--- config.mk ---
export PLATFORM = asap7
export DESIGN_NAME = decode_ctrl_stage
export DESIGN_NICKNAME = d
export VERILOG_FILES = /design/src/rtl/ctrl_pkg.sv /design/src/rtl/instr_decode.sv /design/src/rtl/decode_ctrl_stage.sv
export SDC_FILE = /design/constraint.sdc
export NUM_CORES = 1
export LEC_CHECK = 0
export BUFFER_PORTS_ARGS = -buffer_cell BUFx2_ASAP7_75t_R
export CAP_MARGIN = 0
export CORE_UTILIZATION = 52
export CORNER = TC
export DETAILED_ROUTE_END_ITERATION = 12
export PLACE_DENSITY_LB_ADDON = 0.12
export SETUP_SLACK_MARGIN = 50.0
export SLEW_MARGIN = 20
export SYNTH_ARGS = -nofsm -noshare
export SYNTH_HDL_FRONTEND = slang
export SYNTH_SLANG_ARGS = --single-unit
--- constraint.sdc ---
# times in ps, capacitances in fF
create_clock -name clk -period 330 [get_ports clk]
set_input_delay 33 -clock clk [delete_from_list [all_inputs] [get_ports clk]]
set_output_delay 33 -clock clk [all_outputs]
set_load 2 [all_outputs]
--- src/rtl/ctrl_pkg.sv ---
// Shared decode/control types for the decode stage: opcodes, control encodings
// and the packed control word handed to execute.
package ctrl_pkg;

  localparam logic [6:0] OP_R    = 7'b0110011;
  localparam logic [6:0] OP_I    = 7'b0010011;
  localparam logic [6:0] OP_LUI  = 7'b0110111;
  localparam logic [6:0] OP_JAL  = 7'b1101111;
  localparam logic [6:0] OP_JALR = 7'b1100111;
  localparam logic [6:0] OP_BR   = 7'b1100011;
  localparam logic [6:0] OP_SYS  = 7'b1110011;

  typedef enum logic [3:0] {
    ALU_AND   = 4'd0,
    ALU_OR    = 4'd1,
    ALU_XOR   = 4'd2,
    ALU_ADD   = 4'd3,
    ALU_SUB   = 4'd4,
    ALU_MUL   = 4'd5,
    ALU_MULH  = 4'd6,
    ALU_MULHU = 4'd7,
    ALU_SLL   = 4'd8,
    ALU_SRL   = 4'd9,
    ALU_SRA   = 4'd10,
    ALU_SLT   = 4'd12,
    ALU_SLTU  = 4'd13
  } aluop_e;

  typedef enum logic [1:0] {
    RS_GPIO = 2'd0,
    RS_IMMU = 2'd1,
    RS_ALU  = 2'd2,
    RS_PC4  = 2'd3
  } regsel_e;

  typedef enum logic [1:0] {
    PC_PLUS4  = 2'd0,
    PC_BRANCH = 2'd1,
    PC_JAL    = 2'd2,
    PC_JALR   = 2'd3
  } pcsrc_e;

  typedef struct packed {
    logic    alusrc;
    logic    regwrite;
    regsel_e regsel;
    aluop_e  aluop;
    pcsrc_e  pcsrc_ex;
    logic    gpio_we;
    logic    illegal;
  } ctrl_t;

  localparam ctrl_t CTRL_NOP = '0;

  function automatic logic is_mul(input aluop_e op);
    return (op == ALU_MUL) || (op == ALU_MULH) || (op == ALU_MULHU);
  endfunction

endpackage

--- src/rtl/instr_decode.sv ---
// Pure combinational RV32I(+M subset) decoder: instruction word -> control word.
// Any encoding not recognised collapses to a control word with only illegal set.
module instr_decode
  import ctrl_pkg::*;
#(
  parameter bit          ENABLE_M = 1'b1,
  parameter logic [11:0] CSR_GPIO = 12'h7C0
) (
  input  logic [31:0] instr,
  output ctrl_t       ctrl
);

  logic [6:0] w_op;
  logic [2:0] w_f3;
  logic [6:0] w_f7;
  logic       w_legal;
  ctrl_t      w_ctrl;

  assign w_op = instr[6:0];
  assign w_f3 = instr[14:12];
  assign w_f7 = instr[31:25];

  always_comb begin
    w_ctrl  = CTRL_NOP;
    w_legal = 1'b0;
    case (w_op)
      OP_R: begin
        w_ctrl.regwrite = 1'b1;
        w_ctrl.regsel   = RS_ALU;
        w_legal         = 1'b1;
        case (w_f7)
          7'b0000000: begin
            case (w_f3)
              3'b000:  w_ctrl.aluop = ALU_ADD;
              3'b001:  w_ctrl.aluop = ALU_SLL;
              3'b010:  w_ctrl.aluop = ALU_SLT;
              3'b011:  w_ctrl.aluop = ALU_SLTU;
              3'b100:  w_ctrl.aluop = ALU_XOR;
              3'b101:  w_ctrl.aluop = ALU_SRL;
              3'b110:  w_ctrl.aluop = ALU_OR;
              default: w_ctrl.aluop = ALU_AND;
            endcase
          end
          7'b0100000: begin
            case (w_f3)
              3'b000:  w_ctrl.aluop = ALU_SUB;
              3'b101:  w_ctrl.aluop = ALU_SRA;
              default: w_legal = 1'b0;
            endcase
          end
          7'b0000001: begin
            case (w_f3)
              3'b000:  w_ctrl.aluop = ALU_MUL;
              3'b001:  w_ctrl.aluop = ALU_MULH;
              3'b011:  w_ctrl.aluop = ALU_MULHU;
              default: w_legal = 1'b0;
            endcase
            if (!ENABLE_M) w_legal = 1'b0;
          end
          default: w_legal = 1'b0;
        endcase
      end
      OP_I: begin
        w_ctrl.alusrc   = 1'b1;
        w_ctrl.regwrite = 1'b1;
        w_ctrl.regsel   = RS_ALU;
        w_legal         = 1'b1;
        case (w_f3)
          3'b000:  w_ctrl.aluop = ALU_ADD;
          3'b001: begin
            w_ctrl.aluop = ALU_SLL;
            w_legal      = (w_f7 == 7'b0000000);
          end
          3'b010:  w_ctrl.aluop = ALU_SLT;
          3'b011:  w_ctrl.aluop = ALU_SLTU;
          3'b100:  w_ctrl.aluop = ALU_XOR;
          3'b101: begin
            // instr[30] picks arithmetic vs logical; the rest of funct7 must be zero.
            w_ctrl.aluop = instr[30] ? ALU_SRA : ALU_SRL;
            w_legal      = (w_f7 == 7'b0000000) || (w_f7 == 7'b0100000);
          end
          3'b110:  w_ctrl.aluop = ALU_OR;
          default: w_ctrl.aluop = ALU_AND;
        endcase
      end
      OP_LUI: begin
        w_ctrl.regwrite = 1'b1;
        w_ctrl.regsel   = RS_IMMU;
        w_legal         = 1'b1;
      end
      OP_JAL: begin
        w_ctrl.regwrite = 1'b1;
        w_ctrl.regsel   = RS_PC4;
        w_ctrl.pcsrc_ex = PC_JAL;
        w_legal         = 1'b1;
      end
      OP_JALR: begin
        w_ctrl.regwrite = 1'b1;
        w_ctrl.regsel   = RS_PC4;
        w_ctrl.alusrc   = 1'b1;
        w_ctrl.aluop    = ALU_ADD;
        w_ctrl.pcsrc_ex = PC_JALR;
        w_legal         = (w_f3 == 3'b000);
      end
      OP_BR: begin
        w_ctrl.pcsrc_ex = PC_BRANCH;
        w_legal         = 1'b1;
        case (w_f3)
          3'b000, 3'b001: w_ctrl.aluop = ALU_SUB;
          3'b100, 3'b101: w_ctrl.aluop = ALU_SLT;
          3'b110, 3'b111: w_ctrl.aluop = ALU_SLTU;
          default:        w_legal = 1'b0;
        endcase
      end
      OP_SYS: begin
        w_ctrl.gpio_we  = 1'b1;
        w_ctrl.regwrite = 1'b1;
        w_ctrl.regsel   = RS_GPIO;
        w_legal         = (w_f3 == 3'b001) && (instr[31:20] == CSR_GPIO);
      end
      default: w_legal = 1'b0;
    endcase
  end

  always_comb begin
    ctrl = w_ctrl;
    if (!w_legal) begin
      ctrl         = CTRL_NOP;
      ctrl.illegal = 1'b1;
    end
  end

endmodule

--- src/rtl/decode_ctrl_stage.sv ---
// Registered decode/control stage between fetch and execute: one-entry control
// register with valid/ready flow control, flush, and a post-MUL intake stall.
module decode_ctrl_stage
  import ctrl_pkg::*;
#(
  parameter bit          ENABLE_M   = 1'b1,
  parameter int unsigned MUL_CYCLES = 3,
  parameter logic [11:0] CSR_GPIO   = 12'h7C0
) (
  input  logic        clk,
  input  logic        rst_n,
  input  logic        flush,
  input  logic [31:0] instr,
  input  logic        in_valid,
  output logic        in_ready,
  output logic        out_valid,
  input  logic        out_ready,
  output logic        alusrc,
  output logic        regwrite,
  output logic [1:0]  regsel,
  output logic [3:0]  aluop,
  output logic [1:0]  pcsrc_ex,
  output logic        gpio_we,
  output logic        illegal,
  output logic        dbg_state
);

  // Handshake: a word moves on a port in any cycle where its valid and ready are
  // both high; in_ready never looks at in_valid, and out_valid/controls only change
  // on an output transfer, an accept, a flush or reset.
  typedef enum logic {ST_RUN = 1'b0, ST_MULWAIT = 1'b1} state_e;

  localparam logic [3:0] STALL_LOAD = 4'(MUL_CYCLES - 1);

  state_e     r_state, w_state_nxt;
  logic [3:0] r_cnt, w_cnt_nxt;
  logic       r_valid;
  ctrl_t      r_ctrl;
  ctrl_t      w_dec;
  logic       w_accept;
  logic       w_xfer;

  instr_decode #(
    .ENABLE_M (ENABLE_M),
    .CSR_GPIO (CSR_GPIO)
  ) u_decode (
    .instr (instr),
    .ctrl  (w_dec)
  );

  assign in_ready = (r_state == ST_RUN) && (!r_valid || out_ready) && !flush;
  assign w_accept = in_valid && in_ready;
  assign w_xfer   = r_valid && out_ready;

  always_comb begin
    w_state_nxt = r_state;
    w_cnt_nxt   = r_cnt;
    if (flush) begin
      w_state_nxt = ST_RUN;
      w_cnt_nxt   = 4'd0;
    end else begin
      case (r_state)
        ST_RUN: begin
          if (w_xfer && is_mul(r_ctrl.aluop) && (MUL_CYCLES > 1)) begin
            w_state_nxt = ST_MULWAIT;
            w_cnt_nxt   = STALL_LOAD;
          end
        end
        default: begin
          if (r_cnt <= 4'd1) begin
            w_state_nxt = ST_RUN;
            w_cnt_nxt   = 4'd0;
          end else begin
            w_cnt_nxt = r_cnt - 4'd1;
          end
        end
      endcase
    end
  end

  always_ff @(posedge clk or negedge rst_n) begin
    if (!rst_n) begin
      r_state <= ST_RUN;
      r_cnt   <= 4'd0;
    end else begin
      r_state <= w_state_nxt;
      r_cnt   <= w_cnt_nxt;
    end
  end

  always_ff @(posedge clk or negedge rst_n) begin
    if (!rst_n) begin
      r_valid <= 1'b0;
      r_ctrl  <= CTRL_NOP;
    end else if (flush) begin
      r_valid <= 1'b0;
      r_ctrl  <= CTRL_NOP;
    end else if (w_accept) begin
      r_valid <= 1'b1;
      r_ctrl  <= w_dec;
    end else if (w_xfer) begin
      r_valid <= 1'b0;
      r_ctrl  <= CTRL_NOP;
    end
  end

  assign out_valid = r_valid;
  assign alusrc    = r_ctrl.alusrc;
  assign regwrite  = r_ctrl.regwrite;
  assign regsel    = r_ctrl.regsel;
  assign aluop     = r_ctrl.aluop;
  assign pcsrc_ex  = r_ctrl.pcsrc_ex;
  assign gpio_we   = r_ctrl.gpio_we;
  assign illegal   = r_ctrl.illegal;
  assign dbg_state = (r_state == ST_MULWAIT);

endmodule

==> impl_metrics.yaml <==
status:
  status: "completed"
worst_setup_path:
  timing.rr.end: "regwrite$_DFFE_PN0P_"
  cp.arrival_ps: 297
  path_class: "reg -> reg"
  crit_family: "compound AO/OA/AOI/OAI gates"
  cp_max_fo: 9
  worstPathRequired_ps: 359
  worst_setup_path_end_kind: "flop"
  critPathBufInv: 0
  path_cells: "OA211x2, AND2x2, NOR2x1, AO32x2"
  crit_slowest_cell: "DFFASRHQNx1"
  reg2reg_slack_ps: 62
  rr_startpoint: "dbg_state$_DFF_PN0_"
  slowest_delay_ps: 83
  critPathLaunchType: "flop"
  reg2reg_depth: 4
final_layout:
  final_nets: 260
  final.fill_count: 216
  drive_gt1_share_pct: 36.0
  area_delta_synth_final_pct: 23.4
  n_antenna_cell: 0
power:
  peakVddDrop_uv: 1770
  leakage_nw: 18.8
  power.density_nw_per_um2: 4290
  p_total_mw: 0.110
clocking:
  cts_made_buffers: 3
  cts.repair.resized: 0
  cts_root_buffer: "BUFx2"
  clock_latency_ps: 46
  cts.sinks: 18
  cts_buffer_depth: 2
  clkTransAtPathRegs_ps: 32
  tritoncts: "done"
  cts_setup_buffers: 0
  cts_max_level: 1
global_routing:
  grt_max_degree: 19
  overflow: 0
  grt_pass1_vias: 1749
  track_usage_pct: 8.33
  grt_pass1_wl_um: 730
sta:
  skew_ps: 3.79
  setup_ws_ps: 62.0
  relSlewSlack_pct: 75.4
  finalSetupTns_ps: 0
  final-hold-violation-count: 0
  fmax_ghz: 3.73
  hold_ws_ps: 5.61
  final_max_slew_viol_count: 0
  grt_setup_unrepaired: "no"
  period_share_pct: 81.2
  worst-slew-pin-transition_ps: 78.8
  finalCriticalPeriod_ps: 268
  finalSetupViolations: 0
flow_run:
  maxCapViolations: 0
die:
  die_x_um: 8.32
  start_util_pct: 53.4
  die_h_um: 8.32
  io_pins: 52
  die_area_sq_um: 69.3
  core-area_sq_um: 38.9
  rows: 23
detailed_routing:
  antenna_left: 0
  drcViolationCount: 0
  wire_per_inst_um: 1.65
  wirelength_um: 442
  routed_via_density: 6.54
  drt_first_iter_violations: 14
  drtPass1Iterations: 2
  vias: 1753
logic_synthesis:
  netlist_area_sq_um: 20.8
  synth_common_cells: "INVx1, DFFASRHQNx1, AO21x1, AND3x1, NOR2x1"
  synth_top_area_share_pct: 32.8
  synth_top_area_cell: "DFFASRHQNx1"
  synth_warnings: 1
  avgSynthCellArea_sq_um: 0.126
  synthFlopType: "DFFASRHQNx1"
  ys_ff_latch: 18
  synthTopCellsByArea: "DFFASRHQNx1, INVx1, AO21x1"
  synthDistinctLibCells: 39
  synth_most_common_cell: "INVx1"
  synthCells: 165
  synth-async-reset-ratio_pct: 100
  yosysSeqAreaShare_pct: 32.8
worst_hold_path:
  hold_class: "in -> async"
place:
  dp_hpwl_um: 369
  gp_congestion: 0.514
  port_buffers: 41
  dp_worst_setup_slack_ps: 37.0
registers in the layout, indices dropped and copies added, names as in the netlist:
register   flops
aluop          4
r_cnt          4
pcsrc_ex       2
regsel         2
alusrc         1
dbg_state      1
gpio_we        1
illegal        1
out_valid      1
regwrite       1
layout make-up:
class	count	area (sq um)	share of cell area [%]
Multi-Input combinational cell	111	12.0	46.7
Sequential cell	18	6.82	26.6
Timing Repair Buffer	42	3.06	11.9
Tap cell	46	1.34	5.23
Inverter	29	1.27	4.94
Tie cell	18	0.787	3.07
Clock buffer	4	0.394	1.53
report_power, final:
part / switching (mW) / internal (mW) / total, mW
Clock: 0.0202 / 0.0195 / 0.0397
Sequential: 0.000871 / 0.0374 / 0.0382
Combinational: 0.0193 / 0.0127 / 0.0321
routing by layer:
metal / vias to the layer above / track usage [%] / routed length (um)
M2: 939 / 14.9 / 143
M5: 0 / 3.59 / 23
M4: 28 / 2.62 / 32
M1: 697 / - / -
M6: 0 / 0 / 0
M3: 89 / 19.2 / 243
M7: - / 0 / 0
per-stage QoR:
stage	cell area, sq um	std cells	util [%]
detailed placement	25.2	263	64.8
finish	25.7	268	66.0
CTS	25.7	268	66.0
floorplan	21.5	182	-
global route	25.7	268	66.0
global placement	25.2	263	64.8
how the worst max path moves through the flow:
| stage | from | end | slack [ps] | depth (start not counted) |
|---|---|---|---|---|
| after floorplan | dbg_state$_DFF_PN0_ | aluop[0]$_DFFE_PN0P_ | 74 | 5 |
| after global placement | instr[26] | aluop[3]$_DFFE_PN0P_ | 37 | 7 |
| after detailed placement | instr[26] | aluop[3]$_DFFE_PN0P_ | 37 | 7 |
| after CTS | dbg_state$_DFF_PN0_ | gpio_we$_DFFE_PN0P_ | 63 | 4 |
| after global routing | dbg_state$_DFF_PN0_ | gpio_we$_DFFE_PN0P_ | 56 | 4 |
| final | dbg_state$_DFF_PN0_ | regwrite$_DFFE_PN0P_ | 62 | 4 |
placed cells by master (no fill, tap or decap), types with 5 or more instances in the layout:
master / netlist / layout
AND2x2: 7 / 7
AND3x1: 8 / 8
AO21x1: 11 / 11
AO32x2: 7 / 7
BUFx2: 1 / 45
DFFASRHQNx1: 18 / 18
INVx1: 29 / 29
NAND2x1: 7 / 7
NOR2x1: 8 / 8
OA21x2: 6 / 6
OR3x1: 7 / 7
OR4x1: 7 / 7
OR5x1: 5 / 5
TIEHIx1: 1 / 18
kinds of logic (layout without fill, tap and decap cells):
group,Yosys count,in the layout,share of synthesized area [%]
other cells,1,18,0.210
compound gates,48,48,27.0
flops,18,18,32.8
simple gates,60,60,28.4
fa+ha+maj,1,1,0.701
xor+xnor,2,2,1.54
buf+inv,35,75,9.33
repair_timing:
item / CTS / global route
hold endpoints to repair: 18 / 0
hold buffers: 1 / 0
setup endpoints to repair: 0 / 0
Note: power is estimated with default switching activity, not from simulation.
